This run uses the ASAP7 PDK with modified .lib files. The gates' delay, capacitance and power values were changed, so the results differ from those of the original ASAP7. The other PDK files (.lef, .gds, wire RC) are unchanged.

**config.mk**
```make
export PLATFORM = asap7
export DESIGN_NAME = ext_reg_loader
export DESIGN_NICKNAME = d
export VERILOG_FILES = /design/src/rtl/ext_reg_loader_pkg.sv /design/src/rtl/ext_reg_loader_sync.sv /design/src/rtl/ext_reg_loader.sv
export SDC_FILE = /design/constraint.sdc
export NUM_CORES = 1
export LEC_CHECK = 0
export BUFFER_PORTS_ARGS = -buffer_cell BUFx2_ASAP7_75t_R
export CORE_AREA = 1 1 10.4 10.6
export CORNER = WC
export CTS_BUF_LIST = BUFx4_ASAP7_75t_R BUFx8_ASAP7_75t_R
export DETAILED_ROUTE_END_ITERATION = 8
export DIE_AREA = 0 0 11.4 11.6
export HOLD_SLACK_MARGIN = 8.0
export PLACE_DENSITY = 0.52
export SYNTH_ARGS = -nofsm -noshare
export SYNTH_HDL_FRONTEND = slang
export SYNTH_SLANG_ARGS = --single-unit
export WC_NLDM_LIB_FILES = /design/modified/asap7sc7p5t_AO_RVT_SS_nldm_211120.lib /design/modified/asap7sc7p5t_INVBUF_RVT_SS_nldm_220122.lib /design/modified/asap7sc7p5t_OA_RVT_SS_nldm_211120.lib /design/modified/asap7sc7p5t_SIMPLE_RVT_SS_nldm_211120.lib /design/modified/asap7sc7p5t_SEQ_RVT_SS_nldm_220123.lib
```
**constraint.sdc**
```tcl
# times in ps, capacitances in fF
create_clock -name clk -period 805 [get_ports clk]
set_clock_uncertainty 5 [all_clocks]
set_input_delay 201.25 -clock clk [delete_from_list [all_inputs] [get_ports clk]]
set_output_delay 201.25 -clock clk [all_outputs]
set_load 5 [all_outputs]
```
**src/rtl/ext_reg_loader_pkg.sv**
```systemverilog
// Shared types and frame layout for the external register loader.
// EXT_REG_LOADER_PARITY_EN appends an even-parity bit after the 16-bit frame.
package ext_reg_loader_pkg;

    typedef enum logic [1:0] {IDLE, SHIFT, COMMIT, WAIT_CS} state_e;

`ifdef EXT_REG_LOADER_PARITY_EN
    localparam int FRAME_BITS = 17;
`else
    localparam int FRAME_BITS = 16;
`endif

    // The parity bit, when present, occupies bit 0 and pushes every field up by one.
    localparam int PAR_BITS = FRAME_BITS - 16;
    localparam int W_BIT    = 15 + PAR_BITS;
    localparam int HDR_MSB  = 14 + PAR_BITS;
    localparam int HDR_LSB  = 8 + PAR_BITS;
    localparam int DATA_MSB = 7 + PAR_BITS;
    localparam int DATA_LSB = PAR_BITS;

    localparam int CNT_W = 5;
    localparam logic [7:0] DATA_RST = 8'h00;

endpackage

```
**src/rtl/ext_reg_loader_sync.sv**
```systemverilog
// Multi-flop synchronizer with a trailing edge-detect flop.
// RST_VAL sets the idle level so no false edge appears as reset releases.
module ser_sync #(
    parameter int   STAGES  = 2,
    parameter logic RST_VAL = 1'b0
) (
    input  logic clk,
    input  logic reset,
    input  logic din,
    output logic level,
    output logic rise,
    output logic fall
);

    logic [STAGES-1:0] sync_q;
    logic              prev_q;

    always_ff @(posedge clk or negedge reset) begin
        if (!reset) begin
            sync_q <= {STAGES{RST_VAL}};
            prev_q <= RST_VAL;
        end else begin
            sync_q <= {sync_q[STAGES-2:0], din};
            prev_q <= sync_q[STAGES-1];
        end
    end

    assign level = sync_q[STAGES-1];
    assign rise  = level & ~prev_q;
    assign fall  = ~level & prev_q;

endmodule

```
**src/rtl/ext_reg_loader.sv**
```systemverilog
// Serial host front end: shifts in a frame and strobes one downstream register.
// Build with EXT_REG_LOADER_PARITY_EN for 17-bit frames with even parity.
module ext_reg_loader
    import ext_reg_loader_pkg::*;
#(
    parameter int NUM_REGS    = 4,
    parameter int SYNC_STAGES = 2
) (
    input  logic                clk,
    input  logic                reset,
    input  logic                ser_sclk,
    input  logic                ser_cs_n,
    input  logic                ser_mosi,
    output logic [NUM_REGS-1:0] load,
    output logic [7:0]          reg_data,
    output logic                busy,
    output logic                frame_err
);

    localparam int IDX_W = (NUM_REGS > 1) ? $clog2(NUM_REGS) : 1;
    localparam logic [CNT_W-1:0] FRAME_CNT = CNT_W'(FRAME_BITS);

    logic sclk_lvl, sclk_rise, sclk_fall;
    logic cs_lvl, cs_rise, cs_fall;
    logic mosi_lvl, mosi_rise, mosi_fall;

    ser_sync #(.STAGES(SYNC_STAGES), .RST_VAL(1'b0)) u_sync_sclk (
        .clk(clk), .reset(reset), .din(ser_sclk),
        .level(sclk_lvl), .rise(sclk_rise), .fall(sclk_fall)
    );
    ser_sync #(.STAGES(SYNC_STAGES), .RST_VAL(1'b1)) u_sync_cs (
        .clk(clk), .reset(reset), .din(ser_cs_n),
        .level(cs_lvl), .rise(cs_rise), .fall(cs_fall)
    );
    ser_sync #(.STAGES(SYNC_STAGES), .RST_VAL(1'b0)) u_sync_mosi (
        .clk(clk), .reset(reset), .din(ser_mosi),
        .level(mosi_lvl), .rise(mosi_rise), .fall(mosi_fall)
    );

    state_e                  state_q, state_d;
    logic [CNT_W-1:0]        cnt_q, cnt_d;
    logic [FRAME_BITS-1:0]   sh_q, sh_d;
    logic [NUM_REGS-1:0]     load_q, load_d;
    logic [7:0]              data_q, data_d;
    logic                    err_q, err_d;

    logic             wr_flag, idx_ok, par_ok;
    logic [IDX_W-1:0] idx;
    logic [7:0]       frame_data;
    logic             unused_sync;

    assign wr_flag    = sh_q[W_BIT];
    assign idx        = sh_q[HDR_LSB +: IDX_W];
    assign frame_data = sh_q[DATA_MSB:DATA_LSB];
    assign idx_ok     = (int'(idx) < NUM_REGS);

`ifdef EXT_REG_LOADER_PARITY_EN
    assign par_ok = ~^sh_q;
`else
    assign par_ok = 1'b1;
`endif

    assign unused_sync = ^{sclk_lvl, sclk_fall, mosi_rise, mosi_fall, sh_q};

    always_ff @(posedge clk or negedge reset) begin
        if (!reset) begin
            state_q <= IDLE;
            cnt_q   <= '0;
            sh_q    <= '0;
            load_q  <= '0;
            data_q  <= DATA_RST;
            err_q   <= 1'b0;
        end else begin
            state_q <= state_d;
            cnt_q   <= cnt_d;
            sh_q    <= sh_d;
            load_q  <= load_d;
            data_q  <= data_d;
            err_q   <= err_d;
        end
    end

    // Commit decisions are registered on entry to COMMIT, so load and reg_data
    // are valid together for exactly the COMMIT cycle.
    always_comb begin
        state_d = state_q;
        cnt_d   = cnt_q;
        sh_d    = sh_q;
        load_d  = '0;
        data_d  = data_q;
        err_d   = err_q;
        case (state_q)
            IDLE: begin
                if (cs_fall) begin
                    err_d   = 1'b0;
                    cnt_d   = '0;
                    state_d = SHIFT;
                end
            end
            SHIFT: begin
                if (cnt_q == FRAME_CNT) begin
                    state_d = COMMIT;
                    if (!par_ok) begin
                        err_d = 1'b1;
                    end else if (wr_flag) begin
                        if (idx_ok) begin
                            load_d = NUM_REGS'(1) << idx;
                            data_d = frame_data;
                        end else begin
                            err_d = 1'b1;
                        end
                    end
                end else if (sclk_rise) begin
                    sh_d  = {sh_q[FRAME_BITS-2:0], mosi_lvl};
                    cnt_d = cnt_q + CNT_W'(1);
                    // A last-bit rise beats a coincident cs_n rise; WAIT_CS catches the level.
                    if (cs_rise && cnt_q != FRAME_CNT - CNT_W'(1)) begin
                        err_d   = 1'b1;
                        state_d = IDLE;
                    end
                end else if (cs_rise) begin
                    err_d   = 1'b1;
                    state_d = IDLE;
                end
            end
            COMMIT: state_d = WAIT_CS;
            WAIT_CS: begin
                if (cs_lvl) state_d = IDLE;
            end
            default: state_d = IDLE;
        endcase
    end

    assign load      = load_q;
    assign reg_data  = data_q;
    assign busy      = (state_q != IDLE);
    assign frame_err = err_q;

endmodule

```
**asap7_excerpts/config.mk**
```make
# Some lines of asap7/config.mk
# A value set with ?= is a default, which the design's own settings replace.
export DONT_USE_CELLS          = *x1p*_ASAP7* *xp*_ASAP7*
export DONT_USE_CELLS          += SDF* ICG*
export IO_PLACER_H             ?= M4
export IO_PLACER_V             ?= M5
export MIN_ROUTING_LAYER       ?= M2
export MIN_CLK_ROUTING_LAYER   ?= M4
export MAX_ROUTING_LAYER       ?= M7
```
**asap7_excerpts/tech.lef**
```lef
# Some lines of asap7/lef/asap7_tech_1x_201209.lef
LAYER M2
  TYPE ROUTING ;
  DIRECTION HORIZONTAL ;
  WIDTH 0.018 ;
  PITCH 0.045 0.036 ;
END M2
LAYER M3
  TYPE ROUTING ;
  DIRECTION VERTICAL ;
  PITCH 0.036 ;
  WIDTH 0.018 ;
END M3
LAYER M4
  TYPE ROUTING ;
  DIRECTION HORIZONTAL ;
  PITCH 0.048 ;
  WIDTH 0.024 ;
END M4
LAYER M5
  TYPE ROUTING ;
  DIRECTION VERTICAL ;
  PITCH 0.048 ;
  WIDTH 0.024 ;
END M5
LAYER M6
  TYPE ROUTING ;
  DIRECTION HORIZONTAL ;
  PITCH 0.064 ;
  WIDTH 0.032 ;
END M6
LAYER M7
  TYPE ROUTING ;
  DIRECTION VERTICAL ;
  PITCH 0.064 ;
  WIDTH 0.032 ;
  TYPE ROUTING ;
  DIRECTION VERTICAL ;
END M7
# Some lines of asap7/lef/asap7sc7p5t_28_R_1x_220121a.lef
SITE asap7sc7p5t
  CLASS CORE ;
  SIZE 0.054 BY 0.270 ;
END asap7sc7p5t
```
**asap7_excerpts/setRC.tcl**
```tcl
# Some lines of asap7/setRC.tcl
# kohm/um and fF/um, for estimates until the routed wires are extracted.
set_layer_rc -layer M2 -resistance 4.62311E-02 -capacitance 1.84542E-01
set_layer_rc -layer M3 -resistance 3.63251E-02 -capacitance 1.53955E-01
set_layer_rc -layer M4 -resistance 2.03083E-02 -capacitance 1.89434E-01
set_layer_rc -layer M5 -resistance 1.93005E-02 -capacitance 1.71593E-01
set_layer_rc -layer M6 -resistance 1.18619E-02 -capacitance 1.76146E-01
set_layer_rc -layer M7 -resistance 1.25311E-02 -capacitance 1.47030E-01
set_wire_rc -signal -resistance 3.23151E-02 -capacitance 1.73323E-01
set_wire_rc -clock -resistance 5.13971E-02 -capacitance 1.44549E-01
```
**asap7_excerpts/modified/cells.lib**
```liberty
/* modified .lib (not the original values) */
/* Excerpt of the modified library that the flow read. It holds, for a selection of cell families,
   the type with the most instances after synthesis (run 1). It also covers part of the worst setup
   path after synthesis (run 1). Some of that path's arcs have their delay table, with only the
   index points near the path's slews and loads. The other tables are samples, cut to their first
   index points. All files have the units and conditions of the first. Everything else is left out.
   */
/* /design/modified/asap7sc7p5t_AO_RVT_SS_nldm_211120.lib (modified) */
library (asap7sc7p5t_AO_RVT_SS_nldm_211120) {
  delay_model : table_lookup;
  capacitive_load_unit (1,ff);
  leakage_power_unit : "1pW";
  time_unit : "1ps";
  voltage_unit : "1V";
  nom_voltage : 0.63;
  lu_table_template (delay_template_7x7_x1) {
    variable_1 : input_net_transition;
    variable_2 : total_output_net_capacitance;
  }
  power_lut_template (power_template_7x7_x1) {
    variable_1 : input_transition_time;
    variable_2 : total_output_net_capacitance;
  }
  cell (AOI21x1_ASAP7_75t_R) {
    area : 0.11664;
    leakage_power () {
      value : 1465.1;
    }
    pin (Y) {
      direction : output;
      function : "(!A1 * !B) + (!A2 * !B)";
      max_capacitance : 23.04;
      timing () {
        related_pin : "A1";
        timing_sense : negative_unate;
        timing_type : combinational;
        cell_rise (delay_template_7x7_x1) {
          index_1 ("5, 10, 20");
          index_2 ("0.36, 0.72, 1.44");
          values ( \
            "12.2854, 14.7928, 19.6205", \
            "13.4981, 16.0237, 20.9213", \
            "15.7931, 18.442, 23.3654" \
          );
        }
      }
      internal_power () {
        related_pin : "B";
        when : "(!A1 * !A2)";
        rise_power (power_template_7x7_x1) {
          index_1 ("5, 10");
          index_2 ("0.36, 0.72");
          values ( \
            "0.294958, 0.29857", \
            "0.289875, 0.291791" \
          );
        }
      }
    }
    pin (A1) {
      direction : input;
      capacitance : 1.17357;
      rise_capacitance : 1.16372;
      fall_capacitance : 1.17357;
    }
    pin (A2) {
      direction : input;
      capacitance : 1.0093;
      rise_capacitance : 1.0093;
      fall_capacitance : 1.00674;
    }
    pin (B) {
      direction : input;
      capacitance : 1.21564;
      rise_capacitance : 1.21564;
      fall_capacitance : 1.21323;
    }
  }
}
/* /design/modified/asap7sc7p5t_INVBUF_RVT_SS_nldm_220122.lib (modified) */
library (asap7sc7p5t_INVBUF_RVT_SS_nldm_211120) {
  lu_table_template (delay_template_7x7_x1) {
    variable_1 : input_net_transition;
    variable_2 : total_output_net_capacitance;
  }
  cell (BUFx12f_ASAP7_75t_R) {
    area : 0.26244;
    leakage_power () {
      value : 11315.4;
    }
    pin (Y) {
      direction : output;
      function : "A";
      max_capacitance : 368.64;
    }
    pin (A) {
      direction : input;
      capacitance : 2.067;
      rise_capacitance : 2.067;
      fall_capacitance : 2.06608;
    }
  }
  cell (BUFx4f_ASAP7_75t_R) {
    area : 0.11664;
    pin (Y) {
      direction : output;
      function : "A";
      max_capacitance : 184.32;
      timing () {
        related_pin : "A";
        timing_sense : positive_unate;
        timing_type : combinational;
        cell_fall (delay_template_7x7_x1) {
          index_1 ("10, 20, 40, 80");
          index_2 ("5.76, 11.52");
          values ( \
            "31.7377, 39.3954", \
            "35.2905, 42.9477", \
            "42.1352, 49.7868", \
            "52.6961, 60.6056" \
          );
        }
      }
    }
    pin (A) {
      direction : input;
      capacitance : 0.901181;
      rise_capacitance : 0.901181;
      fall_capacitance : 0.900426;
    }
  }
  cell (INVx1_ASAP7_75t_R) {
    area : 0.04374;
    leakage_power () {
      value : 636.442;
    }
    pin (Y) {
      direction : output;
      function : "!A";
      max_capacitance : 46.08;
      timing () {
        related_pin : "A";
        timing_sense : negative_unate;
        timing_type : combinational;
        cell_rise (delay_template_7x7_x1) {
          index_1 ("5, 10, 20");
          index_2 ("0.72, 1.44, 2.88");
          values ( \
            "5.7629, 8.48151, 13.8496", \
            "6.78919, 9.52656, 14.9008", \
            "8.8218, 11.6167, 17.003" \
          );
        }
      }
    }
    pin (A) {
      direction : input;
      capacitance : 0.711882;
      rise_capacitance : 0.711882;
      fall_capacitance : 0.711078;
    }
  }
}
/* /design/modified/asap7sc7p5t_OA_RVT_SS_nldm_211120.lib (modified) */
library (asap7sc7p5t_OA_RVT_SS_nldm_211120) {
  lu_table_template (delay_template_7x7_x1) {
    variable_1 : input_net_transition;
    variable_2 : total_output_net_capacitance;
  }
  cell (OA21x2_ASAP7_75t_R) {
    area : 0.10206;
    leakage_power () {
      value : 3493.95;
    }
    pin (Y) {
      direction : output;
      function : "(A1 * B) + (A2 * B)";
      max_capacitance : 92.16;
      timing () {
        related_pin : "A1";
        timing_sense : positive_unate;
        timing_type : combinational;
        cell_rise (delay_template_7x7_x1) {
          index_1 ("5, 10, 20");
          index_2 ("1.44, 2.88, 5.76");
          values ( \
            "18.7223, 22.3197, 28.5985", \
            "19.6716, 23.2739, 29.5548", \
            "21.812, 25.3972, 31.6828" \
          );
        }
      }
    }
    pin (A1) {
      direction : input;
      capacitance : 0.600216;
      rise_capacitance : 0.594747;
      fall_capacitance : 0.600216;
    }
    pin (A2) {
      direction : input;
      capacitance : 0.635221;
      rise_capacitance : 0.635221;
      fall_capacitance : 0.63431;
    }
    pin (B) {
      direction : input;
      capacitance : 0.621981;
      rise_capacitance : 0.621981;
      fall_capacitance : 0.61489;
    }
  }
}
/* /design/modified/asap7sc7p5t_SIMPLE_RVT_SS_nldm_211120.lib (modified) */
library (asap7sc7p5t_SIMPLE_RVT_SS_nldm_211120) {
  lu_table_template (delay_template_7x7_x1) {
    variable_1 : input_net_transition;
    variable_2 : total_output_net_capacitance;
  }
  power_lut_template (power_template_7x7_x1) {
    variable_1 : input_transition_time;
    variable_2 : total_output_net_capacitance;
  }
  cell (AND2x2_ASAP7_75t_R) {
    area : 0.08748;
    leakage_power () {
      value : 2710.15;
    }
    pin (Y) {
      direction : output;
      function : "(A * B)";
      max_capacitance : 92.16;
      timing () {
        related_pin : "A";
        timing_sense : positive_unate;
        timing_type : combinational;
        cell_rise (delay_template_7x7_x1) {
          index_1 ("5, 10");
          index_2 ("1.44, 2.88");
          values ( \
            "16.999, 20.4074", \
            "17.8556, 21.2624" \
          );
        }
      }
    }
    pin (A) {
      direction : input;
      capacitance : 0.510145;
      rise_capacitance : 0.510145;
      fall_capacitance : 0.498356;
    }
    pin (B) {
      direction : input;
      capacitance : 0.559042;
      rise_capacitance : 0.558472;
      fall_capacitance : 0.559042;
    }
  }
  cell (NAND2x1_ASAP7_75t_R) {
    area : 0.08748;
    leakage_power () {
      value : 1468.66;
    }
    pin (Y) {
      direction : output;
      function : "(!A) + (!B)";
      max_capacitance : 46.08;
      timing () {
        related_pin : "A";
        timing_sense : negative_unate;
        timing_type : combinational;
        cell_rise (delay_template_7x7_x1) {
          index_1 ("20, 40");
          index_2 ("5.76, 11.52");
          values ( \
            "29.7554, 50.4053", \
            "33.7976, 54.5084" \
          );
        }
      }
      internal_power () {
        related_pin : "B";
        rise_power (power_template_7x7_x1) {
          index_1 ("5, 10, 20");
          index_2 ("0.72, 1.44");
          values ( \
            "0.236896, 0.244306", \
            "0.227167, 0.236445", \
            "0.219612, 0.224616" \
          );
        }
      }
    }
    pin (A) {
      direction : input;
      capacitance : 1.29486;
      rise_capacitance : 1.29486;
      fall_capacitance : 1.24939;
    }
    pin (B) {
      direction : input;
      capacitance : 1.29422;
      rise_capacitance : 1.29409;
      fall_capacitance : 1.29422;
    }
  }
  cell (NOR2x1_ASAP7_75t_R) {
    area : 0.08748;
    leakage_power () {
      value : 1068.5;
    }
    pin (Y) {
      direction : output;
      function : "(!A * !B)";
      max_capacitance : 46.08;
      timing () {
        related_pin : "A";
        timing_sense : negative_unate;
        timing_type : combinational;
        cell_rise (delay_template_7x7_x1) {
          index_1 ("5, 10, 20");
          index_2 ("0.72, 1.44, 2.88");
          values ( \
            "8.78516, 11.7147, 17.5099", \
            "9.81338, 12.7647, 18.5837", \
            "11.5934, 14.5667, 20.4211" \
          );
        }
      }
    }
    pin (A) {
      direction : input;
      capacitance : 1.10004;
      rise_capacitance : 1.06832;
      fall_capacitance : 1.10004;
    }
    pin (B) {
      direction : input;
      capacitance : 1.11812;
      rise_capacitance : 1.11812;
      fall_capacitance : 1.1161;
    }
  }
  cell (OR3x1_ASAP7_75t_R) {
    area : 0.08748;
    leakage_power () {
      value : 1105.6;
    }
    pin (Y) {
      direction : output;
      function : "(A) + (B) + (C)";
      max_capacitance : 46.08;
      timing () {
        related_pin : "A";
        timing_sense : positive_unate;
        timing_type : combinational;
        cell_rise (delay_template_7x7_x1) {
          index_1 ("5, 10");
          index_2 ("0.72, 1.44, 2.88");
          values ( \
            "11.1655, 13.9941, 19.4143", \
            "12.1777, 15.0202, 20.4659" \
          );
        }
      }
    }
    pin (A) {
      direction : input;
      capacitance : 0.763359;
      rise_capacitance : 0.763359;
      fall_capacitance : 0.76233;
    }
    pin (B) {
      direction : input;
      capacitance : 0.710155;
      rise_capacitance : 0.70099;
      fall_capacitance : 0.710155;
    }
    pin (C) {
      direction : input;
      capacitance : 0.710879;
      rise_capacitance : 0.698461;
      fall_capacitance : 0.710879;
    }
  }
  cell (TIEHIx1_ASAP7_75t_R) {
    area : 0.04374;
    leakage_power () {
      value : 0.801249;
    }
    pin (H) {
      direction : output;
      function : "1";
    }
  }
}
/* /design/modified/asap7sc7p5t_SEQ_RVT_SS_nldm_220123.lib (modified) */
library (asap7sc7p5t_SEQ_RVT_SS_nldm_220123) {
  lu_table_template (delay_template_7x7) {
    variable_1 : input_net_transition;
    variable_2 : total_output_net_capacitance;
  }
  power_lut_template (passive_power_template_7x1) {
    variable_1 : input_transition_time;
  }
  cell (DFFASRHQNx1_ASAP7_75t_R) {
    area : 0.37908;
    leakage_power () {
      value : 5486.01;
    }
    pin (QN) {
      direction : output;
      function : "IQN";
      max_capacitance : 46.08;
      timing () {
        related_pin : "CLK";
        timing_sense : non_unate;
        timing_type : rising_edge;
        cell_fall (delay_template_7x7) {
          index_1 ("5, 10");
          index_2 ("0.72, 1.44");
          values ( \
            "61.8659, 69.0678", \
            "63.2766, 70.4947" \
          );
        }
      }
    }
    pin (CLK) {
      direction : input;
      capacitance : 0.47738;
      rise_capacitance : 0.47738;
      fall_capacitance : 0.476736;
      internal_power () {
        when : "(!D * !RESETN * !SETN * !QN)";
        rise_power (passive_power_template_7x1) {
          index_1 ("5, 10, 20");
          values ( \
            "0.214391, 0.212803, 0.210288" \
          );
        }
      }
    }
    pin (D) {
      direction : input;
      capacitance : 0.580592;
      rise_capacitance : 0.580592;
      fall_capacitance : 0.573862;
    }
    pin (RESETN) {
      direction : input;
      capacitance : 0.774428;
      rise_capacitance : 0.774428;
      fall_capacitance : 0.771173;
    }
    pin (SETN) {
      direction : input;
      capacitance : 1.12905;
      rise_capacitance : 1.12905;
      fall_capacitance : 1.12849;
    }
    ff (IQN,IQNN) {
      clear : "!SETN";
      clocked_on : "CLK";
      next_state : "!D";
      preset : "!RESETN";
    }
  }
}
```
The following results are with the modified .lib, not the original.
Cells and area after synthesis (run 1), for the excerpt's cell types --
Instances and area:
- DFFASRHQNx1 | number 44, area of all instances 16.680 µm²
- INVx1 | number 29, area of all instances 1.268 µm²
- NAND2x1 | number 17, area of all instances 1.487 µm²
- AND2x2 | number 15, area of all instances 1.312 µm²
- AOI21x1 | number 14, area of all instances 1.633 µm²
- OA21x2 | number 14, area of all instances 1.429 µm²
- OR3x1 | number 4, area of all instances 0.350 µm²
- BUFx12f | number 3, area of all instances 0.787 µm²
- BUFx4f | number 2, area of all instances 0.233 µm²
- NOR2x1 | number 1, area of all instances 0.087 µm²
- TIEHIx1 | number 1, area of all instances 0.044 µm²
- types not in the excerpt (18) | number 38, area of all instances 4.447 µm²
- all cells | number 182, area of all instances 29.758 µm²

Cell delays on the worst setup path before layout (run 1) --
No wires, ideal clock.
Start of the path: path kind reg2out, clock arrival at the launching flip-flop 0.0 ps
Arc by arc:
- DFFASRHQNx1 | pins CLK -> QN, edges rise -> fall, input slew 0.0 ps, fanout 2, load capacitance 1.40 fF, cell delay 67.2 ps
- BUFx4f | pins A -> Y, edges fall -> fall, input slew 34.1 ps, fanout 10, load capacitance 8.06 fF, cell delay 43.2 ps
- NAND2x1 | pins A -> Y, edges fall -> rise, input slew 26.9 ps, fanout 4, load capacitance 6.72 fF, cell delay 34.6 ps
At the end point: data arrival time 145.0 ps, data required time 598.8 ps, slack 453.7 ps

The following results are with the modified .lib, not the original.
==> out/metrics.cfg, run 1 <==
[run_status]
outcome = finished clean

[clock_tree]
clock_path_buffers = 2
path_clk_slew_ps = 42
cts_tree = built
cts_buffers = 5
worstSkewPairLatency_ps = 82
cts-resized-gates = 0
h-tree-depth = 2
holdBufCountCts = 0
numClockSinks = 44
cts_setup_buffers = 0
root_buffer = BUFx4

[layout]
diodes = 0
syn2layout_area_growth_pct = 14.6
drive_gt1_share_pct = 29.8
finish.instance_area_um2 = 34.1
nets = 246

[hold_path]
hold_class = register to register
hp-start = u_sync_mosi.sync_q[0]

[worst_setup_path]
crit_start = state_q[1]
cpPeakStageDelay_ps = 121
r2r_start = state_q[0]
cp.required_ps = 599
critical-path-top-delay-family = flip-flops
path_cells = NAND2x1 > BUFx2
crit_buf_inv = 1
critPathArrivalTime_ps = 283
cp-end-kind = output pin
worstSetupPathType = register to output pin
crit_fanout = 11
slowest_stage = DFFASRHQNx1
start_kind = register

[sta]
finalSetupTns_ps = 0
rsz0062_at_grt = false
period_share_pct = 60.7
slew_viol_final = 0
tightestPinTransition_ps = 201
max_slew_margin_pct = 37.1
hold_viol = 0
fmax_mhz = 2050
layout_min_cycle_time_ps = 489
setup_viol = 0

[yosys]
synthesis.area_um2 = 29.8
yosysMostFrequentCell = DFFASRHQNx1
synth_top_flop_cell = DFFASRHQNx1
synth_common_cells = 44 x DFFASRHQNx1, 29 x INVx1, 17 x NAND2x1, 15 x AND2x2
ys_ff_latch = 44
syn_inst = 182
synth_area_per_cell_um2 = 0.164
ys_seq_area_share_pct = 56.1
async_flop_share_pct = 100
synth_top_area_cell = DFFASRHQNx1
synthTopCellsByArea = DFFASRHQNx1 56%, AOI21x1 5.5%, NAND2x1 5.0%, OA21x2 4.8%, AND2x2 4.4%
ys_warn_count = 1
synth_top_area_share_pct = 56.1
synth.distinct_cells = 29

[global_routing]
track_usage_pct = 4.25
grt_max_degree = 28
grt_pass1_wl_um = 734
grt_pass1_vias = 1572
grt_overflow = 0

[floorplanning]
pin_count = 19
die_area_um2 = 132
dieWidth_um = 11.4
die_h_um = 11.6
fp.coreArea_um2 = 88.3
initial_utilization_pct = 33.7
rows = 35

[drt]
avgRoutedWirePerCell_um = 1.36
wl_m4_um = 23
drt-initial-drc-count = 37
m2_length_um = 187
firstDrtPassIters = 2
vias = 1682
ant_nets = 0
wl_um = 425
vias_per_cell = 5.39
m3WireLength_um = 199
drcViolationCount = 0

[pwr]
p_per_area_nw_per_um2 = 4320
peakVddDrop_mv = 1.22
p_leak_uw = 0.382

[placed_design]
portBuffers = 18
hpwl_um = 297
place_area_um2 = 33.3
routabilityCongestion = 0.494

[job]
drv_cap = 0

[flip-flops by register name, indices dropped and copies added, names as in the netlist]
name and cells:
state_q 2, u_sync_mosi.sync_q 2, u_sync_sclk.prev_q 1, cnt_q 5
u_sync_sclk.sync_q 2, load 4, frame_err 1, reg_data 8
sh_q 16, u_sync_cs.sync_q 2, u_sync_cs.prev_q 1
[final cells by class]
| type | instances | area, µm² |
|---|---|---|
| tie cells | 44 | 1.92 |
| fillers | 469 | 54.2 |
| inverters | 30 | 1.33 |
| multi-input cells | 97 | 9.96 |
| repair buffers | 19 | 1.40 |
| clock buffers | 5 | 0.510 |
| clock inverters | 3 | 0.262 |
| well taps | 70 | 2.04 |
| flip-flops and latches | 44 | 16.7 |
[path summary, 6_finish.rpt]
check / to / cells after the start / slack [ps]
worst min-delay path: u_sync_mosi.sync_q[1] / 1 / 43
worst max register to register: cnt_q[4] / 5 / 496
min in group asynchronous: reg_data[5] / 1 / 156
worst min register to register: u_sync_mosi.sync_q[1] / 1 / 43
worst max-delay path: busy / 2 / 316
max in group asynchronous: load[2] / 2 / 506
[per-stage QoR]
| step | setup slack, ps | hold WS, ps | util (%) | total power (µW) | std cells |
|---|---|---|---|---|---|
| 2_1_floorplan | 454 | 43.7 | - | 119 | 225 |
| 3_3_place_gp | 410 | 43.9 | 37.8 | 120 | 304 |
| 3_5_place_dp | 408 | 44.6 | 37.8 | 120 | 304 |
| 4_1_cts | 313 | 43.2 | 38.6 | 149 | 312 |
| 5_1_grt | 303 | 44.4 | 38.6 | 154 | 312 |
| 6_report | 316 | 42.5 | 38.6 | 147 | 312 |
[logic make-up (layout without fill, tap and decap cells)]
kind of cell | Yosys count | count (layout) | synth area share [%]
AOI/OAI and AO/OA | 42 | 42 | 16.3
buffers and inverters | 40 | 57 | 10.3
DFF | 44 | 44 | 56.1
other | 1 | 44 | 0.147
and+or+nand+nor | 55 | 55 | 17.1
[report_power, final]
group	switching (µW)	internal, µW
registers	16.0	60.1
clock network	19.1	10.1
logic	21.8	19.8
[placed cells by master, fill, tap and decap left out, drive strengths merged]
cell type | Yosys | routed
AND3 | 10 | 10
OR4 | 4 | 4
AO21 | 2 | 2
BUF | 10 | 24
OAI22 | 2 | 2
OR5 | 1 | 1
INV | 30 | 33
DFFASRHQN | 44 | 44
TIEHI | 1 | 44
AOI211 | 1 | 1
AOI21 | 14 | 14
NAND2 | 18 | 18
OA21 | 14 | 14
AND2 | 16 | 16
NOR2 | 1 | 1
OA211 | 7 | 7
OR3 | 4 | 4
OAI21 | 1 | 1
AND4 | 1 | 1
OA31 | 1 | 1
[per-layer routing]
layer | up-vias | part of all wire (%) | GRT usage, %
M2 | 962 | 44 | 10.1
M7 | - | 0 | 0
M5 | 0 | 3.5 | 1.68
M3 | 49 | 47 | 7.85
M1 | 658 | - | -
M4 | 13 | 5.4 | 1.30
M6 | 0 | 0 | 0
No activity file was read; power rests on OpenSTA's default activity.
==> inputs of run 2 (changes only) <==
Clock period 805 ps to 467 ps, I/O delays scaled along.
The following results are with the modified .lib, not the original.
==> run 2 against run 1 <==
Effect of this change: die area unchanged; combinational power is 73% higher; critical path depth did not move; first-iteration DRC count increased by 14%; setup slack worse by 260 ps; sequential power grew 73%; sequential share of layout area down 0.23 points; via count rose by 1.8%; worst hold slack worse by 11 ps; final cell count rose by 0.32%; total power rose by 72%.
==> out/metrics.cfg, run 2 (synthesis gave the netlist of run 1 again) <==
[run_status]
outcome = finished clean

[clock_tree]
holdBufCountCts = 0  ; unchanged
root_buffer = BUFx4
cts-resized-gates = 0  ; unchanged
path_clk_slew_ps = 42  ; about the same
h-tree-depth = 2  ; unchanged
worstSkewPairLatency_ps = 81  ; about the same
cts_buffers = 5  ; unchanged
cts_tree = built
numClockSinks = 44  ; unchanged
cts_setup_buffers = 0  ; unchanged
clock_path_buffers = 2  ; unchanged

[floorplanning]
initial_utilization_pct = 33.7  ; unchanged
pin_count = 19  ; unchanged
rows = 35  ; unchanged
die_area_um2 = 132  ; unchanged
fp.coreArea_um2 = 88.3  ; unchanged
die_h_um = 11.6  ; unchanged
dieWidth_um = 11.4  ; unchanged

[global_routing]
grt_overflow = 0  ; unchanged
grt_max_degree = 26  ; -7.1%
track_usage_pct = 4.36  ; +0.10 points
use_m4_pct = 1.54  ; +0.24 points
use_m3_pct = 7.97  ; +0.12 points
use_m2_pct = 10.0  ; -0.11 points
grt_pass1_vias = 1563  ; -0.57%
busiest_layer = M2
grt_pass1_wl_um = 745  ; +1.5%

[pwr]
combPwrFrac_pct = 28.7  ; +0.3 points
peakVddDrop_mv = 1.90  ; +56%
sequentialPowerShare_pct = 52.1  ; +0.3 points
p_per_area_nw_per_um2 = 7370  ; +71%
p_leak_uw = 0.385  ; +0.86%
p_sw_uw = 97.4  ; +71%
p_int_uw = 155  ; +72%
clockPowerShare_pct = 19.3  ; -0.5 points
power_switching_share_pct = 38.6  ; -0.085 points

[layout]
nets = 247  ; +0.41%
diodes = 0  ; unchanged
final_cell_mix = 44 x DFFASRHQNx1, 44 x TIEHIx1, 29 x INVx1
drive_gt1_share_pct = 30.0  ; +0.29 points
postLayoutCoreUtil_pct = 38.8  ; +0.18 points
regMostFlops = sh_q
syn2layout_area_growth_pct = 15.1
largest_reg_flops = 16  ; unchanged
fin_cells = 313  ; +0.32%

[sta]
hold_viol = 0  ; unchanged
period_share_pct = 87.1
fmax_mhz = 2460
slew_viol_final = 0  ; unchanged
finalSetupTns_ps = 0  ; unchanged
layout_min_cycle_time_ps = 407
max_slew_margin_pct = 37.8  ; +0.76 points
layout_setup_ws_ps = 60.3  ; -256 ps
rsz0062_at_grt = false
tightestPinTransition_ps = 199  ; -2.42 ps
setup_viol = 0  ; unchanged

[worst_setup_path]
worstSetupPathType = register to output pin
cp.required_ps = 345  ; -254 ps
cp-end-kind = output pin
start_kind = register
critPathArrivalTime_ps = 285  ; +2 ps
r2r_cells = 5  ; unchanged
worst-r2r-setup-slack_ps = 161  ; -335 ps
crit_fanout = 11  ; unchanged

[drt]
vias = 1712  ; +1.8%
vias_per_cell = 5.47  ; +1.5%
drt-initial-drc-count = 42  ; +14%
drcViolationCount = 0  ; unchanged
avgRoutedWirePerCell_um = 1.40  ; +2.7%
ant_nets = 0  ; unchanged
wl_um = 438  ; +3.1%
firstDrtPassIters = 3  ; +1

[placed_design]
post-place-cells = 305  ; +0.33%
routabilityCongestion = 0.507  ; +2.4%
pre_cts_slack_ps = 154  ; -254 ps
hpwl_um = 309  ; +4.2%
portBuffers = 18  ; unchanged

[hold_path]
hold_path_depth = 1  ; unchanged
hold_class = input port to register

[job]
drv_cap = 0  ; unchanged

-- run 2: per-stage QoR --
| stage | hold slack [ps] | instance area, µm² | power (µW) |
|---|---|---|---|
| 6_report | 31.0 | 34.3 | 253 |
| 4_1_cts | 28.5 | 34.3 | 255 |
| 2_1_floorplan | 43.7 | 31.6 | 205 |
| 5_1_grt | 25.8 | 34.3 | 263 |
| 3_3_place_gp | 43.9 | 33.5 | 207 |
| 3_5_place_dp | 44.5 | 33.5 | 207 |
-- run 2: power by group through the flow --
stage | combinational, µW | sequential [µW] | clock [µW]
2_1_floorplan | 79.5 | 125 | 0
3_3_place_gp | 72.3 | 134 | 0
3_5_place_dp | 72.6 | 134 | 0
4_1_cts | 72.8 | 132 | 50.3
5_1_grt | 76.3 | 134 | 52.7
6_report | 72.5 | 132 | 48.6
-- run 2: worst max-delay path: stages (launching register included) --
cell         delay [ps]
DFFASRHQNx1         122
NAND2x1              33
BUFx2                47
-- run 2: layout make-up --
cell class | instances | area, µm²
fillers | 459 | 54.0
flip-flops and latches | 44 | 16.7
multi-input cells | 97 | 9.96
well taps | 70 | 2.04
tie cells | 44 | 1.92
repair buffers | 20 | 1.60
inverters | 30 | 1.33
clock buffers | 5 | 0.510
clock inverters | 3 | 0.219
-- run 2: path summary, 6_finish.rpt --
path                                  startpoint                    end
setup / recovery                      state_q[1]                   busy
hold / removal                          ser_mosi  u_sync_mosi.sync_q[0]
setup reg to reg                      state_q[0]               cnt_q[4]
hold reg to reg            u_sync_sclk.sync_q[0]  u_sync_sclk.sync_q[1]
max in group asynchronous                  reset               sh_q[14]
min in group asynchronous                  reset            reg_data[5]
-- run 2: layer usage --
| metal | vias up | wire, µm |
|---|---|---|
| M6 | 0 | 0 |
| M4 | 15 | 31 |
| M7 | - | 0 |
| M5 | 0 | 18 |
| M3 | 70 | 199 |
| M2 | 967 | 188 |
| M1 | 660 | - |
==> inputs of run 3 (changes only) <==
--- a/config.mk
+++ b/config.mk
@@ -7,2 +7,3 @@
 export LEC_CHECK = 0
+export ABC_CLOCK_PERIOD_IN_PS = 467
 export BUFFER_PORTS_ARGS = -buffer_cell BUFx2_ASAP7_75t_R
==> constraint.sdc (replaced) <==
# times in ps, capacitances in fF
create_clock -name clk -period 467 [get_ports clk]
set_clock_uncertainty 5 [all_clocks]
set_input_delay 46.7 -clock clk [delete_from_list [all_inputs] [get_ports clk]]
set_output_delay 46.7 -clock clk [all_outputs]
set_load 5 [all_outputs]
The following results are with the modified .lib, not the original.
==> run 3 against run 2 <==
Effect of this change: combinational power grew 1%; die area is the same; global-route usage is the same; sequential share of layout area shrank 0.45 points; setup slack gained 70 ps; fmax grew 21%; sequential power is essentially flat; wire length shrank 0.68%; register-to-register slack lost 2 ps; critical path depth is the same; critical endpoint unchanged; largest cell class unchanged; highest routed layer unchanged.
==> out/metrics.cfg, run 3 (synthesis gave the netlist of run 1 again) <==
[hold_path]
hold_class = input port to async pin

[drt]
vias_per_cell = 5.37  ; -1.8%
m3WireLength_um = 207  ; +4.0%
vias = 1714  ; +0.12%
firstDrtPassIters = 3  ; unchanged
m2_length_um = 190  ; +1.1%
drt-initial-drc-count = 30  ; -29%
wl_m4_um = 21  ; -32%
ant_nets = 0  ; unchanged
wl_um = 435  ; -0.68%
avgRoutedWirePerCell_um = 1.36  ; -2.6%
drcViolationCount = 0  ; unchanged

[pwr]
sequentialPowerShare_pct = 51.9  ; -0.2 points
peakVddDrop_mv = 1.75  ; -7.9%
combPwrFrac_pct = 28.9  ; +0.2 points
p_leak_uw = 0.388  ; +0.71%
p_sw_uw = 95.9  ; -1.6%
p_per_area_nw_per_um2 = 7330  ; -0.62%
p_int_uw = 157  ; +1.5%
clockPowerShare_pct = 19.2  ; about the same
power_switching_share_pct = 37.8  ; -0.72 points

[clock_tree]
h-tree-depth = 2  ; unchanged
worstSkewPairLatency_ps = 82  ; about the same
clock_path_buffers = 2  ; unchanged
root_buffer = BUFx4
cts-resized-gates = 0  ; unchanged
path_clk_slew_ps = 39  ; -3 ps
numClockSinks = 44  ; unchanged
cts_buffers = 5  ; unchanged
cts_tree = built

[layout]
drive_gt1_share_pct = 31.7  ; +1.7 points
syn2layout_area_growth_pct = 16.2
postLayoutCoreUtil_pct = 39.2  ; +0.36 points
diodes = 0  ; unchanged
finish.instance_area_um2 = 34.6  ; +0.94%
regMostFlops = sh_q
nets = 253  ; +2.4%
final_cell_mix = 44 x DFFASRHQNx1, 44 x TIEHIx1, 29 x INVx1
largest_reg_flops = 16  ; unchanged

[global_routing]
use_m4_pct = 1.39  ; -0.15 points
grt_pass1_vias = 1641  ; +5.0%
track_usage_pct = 4.36  ; unchanged
grt_max_degree = 24  ; -7.7%
use_m3_pct = 8.34  ; +0.37 points
busiest_layer = M2
grt_pass1_wl_um = 760  ; +2.0%
grt_overflow = 0  ; unchanged
use_m2_pct = 9.93  ; -0.082 points

[floorplanning]
fp.coreArea_um2 = 88.3  ; unchanged
die_area_um2 = 132  ; unchanged
die_h_um = 11.6  ; unchanged
rows = 35  ; unchanged
dieWidth_um = 11.4  ; unchanged
initial_utilization_pct = 33.7  ; unchanged
pin_count = 19  ; unchanged

[placed_design]
pre_cts_slack_ps = 161  ; +7.59 ps
place_area_um2 = 33.3  ; -0.61%
hpwl_um = 312  ; +0.78%
portBuffers = 18  ; unchanged
routabilityCongestion = 0.534  ; +5.5%

[sta]
hold_viol = 0  ; unchanged
layout_setup_ws_ps = 131  ; +70.3 ps
fmax_mhz = 2970  ; +21%
setup_viol = 0  ; unchanged
period_share_pct = 72.0  ; -15 points
slew_viol_final = 0  ; unchanged
layout_min_cycle_time_ps = 336  ; -70.3 ps
tightestPinTransition_ps = 165  ; -33.8 ps
rsz0062_at_grt = false
finalSetupTns_ps = 0  ; unchanged
max_slew_margin_pct = 48.4  ; +11 points

[job]
drv_cap = 0  ; unchanged

[worst_setup_path]
cp-end-kind = output pin
cp.required_ps = 415  ; +70 ps
cpPeakStageDelay_ps = 121  ; about the same
path_cells = NAND2x1 > BUFx2
crit_fanout = 11  ; unchanged
slowest_stage = DFFASRHQNx1
critPathArrivalTime_ps = 285  ; about the same
worstSetupPathType = register to output pin
start_kind = register

[run_status]
outcome = finished clean

-- run 3: power by group through the flow --
stage / registers (µW) / clock network, µW / logic, µW
finish: 132 / 48.6 / 73.2
detailed placement: 134 / 0 / 72.8
CTS: 132 / 49.9 / 73.7
global route: 134 / 52.4 / 77.3
floorplan: 125 / 0 / 79.5
global placement: 134 / 0 / 72.1
-- run 3: layout make-up --
class	instances	area, µm²
well taps	70	2.04
inverters	30	1.33
tie cells	44	1.92
clock buffers	6	0.612
fillers	485	53.7
multi-input cells	97	9.96
repair buffers	26	1.91
flip-flops and latches	44	16.7
clock inverters	2	0.131
-- run 3: critical path: cells and delay by family (launching register included) --
family	cells	cell delay (ps)
AND/OR/NAND/NOR	1	34
flip-flops	1	121
buffers and inverters	1	48
-- run 3: through the flow --
| step | hold WS (ps) | power (µW) | instances |
|---|---|---|---|
| floorplan | 8.71 | 205 | 225 |
| global placement | 43.7 | 206 | 304 |
| detailed placement | 44.5 | 207 | 304 |
| CTS | 11.3 | 256 | 319 |
| global route | 9.12 | 264 | 319 |
| finish | 11.0 | 253 | 319 |
-- run 3: final timing paths --
check	startpoint	endpoint	slack (ps)	depth (start not counted)
worst min register to register	u_sync_mosi.sync_q[0]	u_sync_mosi.sync_q[1]	42	1
worst min-delay path	reset	reg_data[5]	11	2
worst max-delay path	state_q[1]	busy	131	2
max in group asynchronous	reset	load[0]	308	3
worst max register to register	cnt_q[1]	cnt_q[4]	159	5
min in group clk	ser_mosi	u_sync_mosi.sync_q[0]	12	3
-- run 3: repair_timing --
item	in CTS	in global routing
setup buffers	0	0
hold buffers	7	0
endpoints found under the hold margin	21	0
endpoints found under the setup margin	0	0
-- run 3: metal layers --
| metal | vias to the layer above | share of wire [%] |
|---|---|---|
| M7 | - | 0 |
| M1 | 672 | - |
| M6 | 0 | 0 |
| M3 | 56 | 48 |
| M4 | 16 | 4.8 |
| M5 | 0 | 3.7 |
| M2 | 970 | 44 |
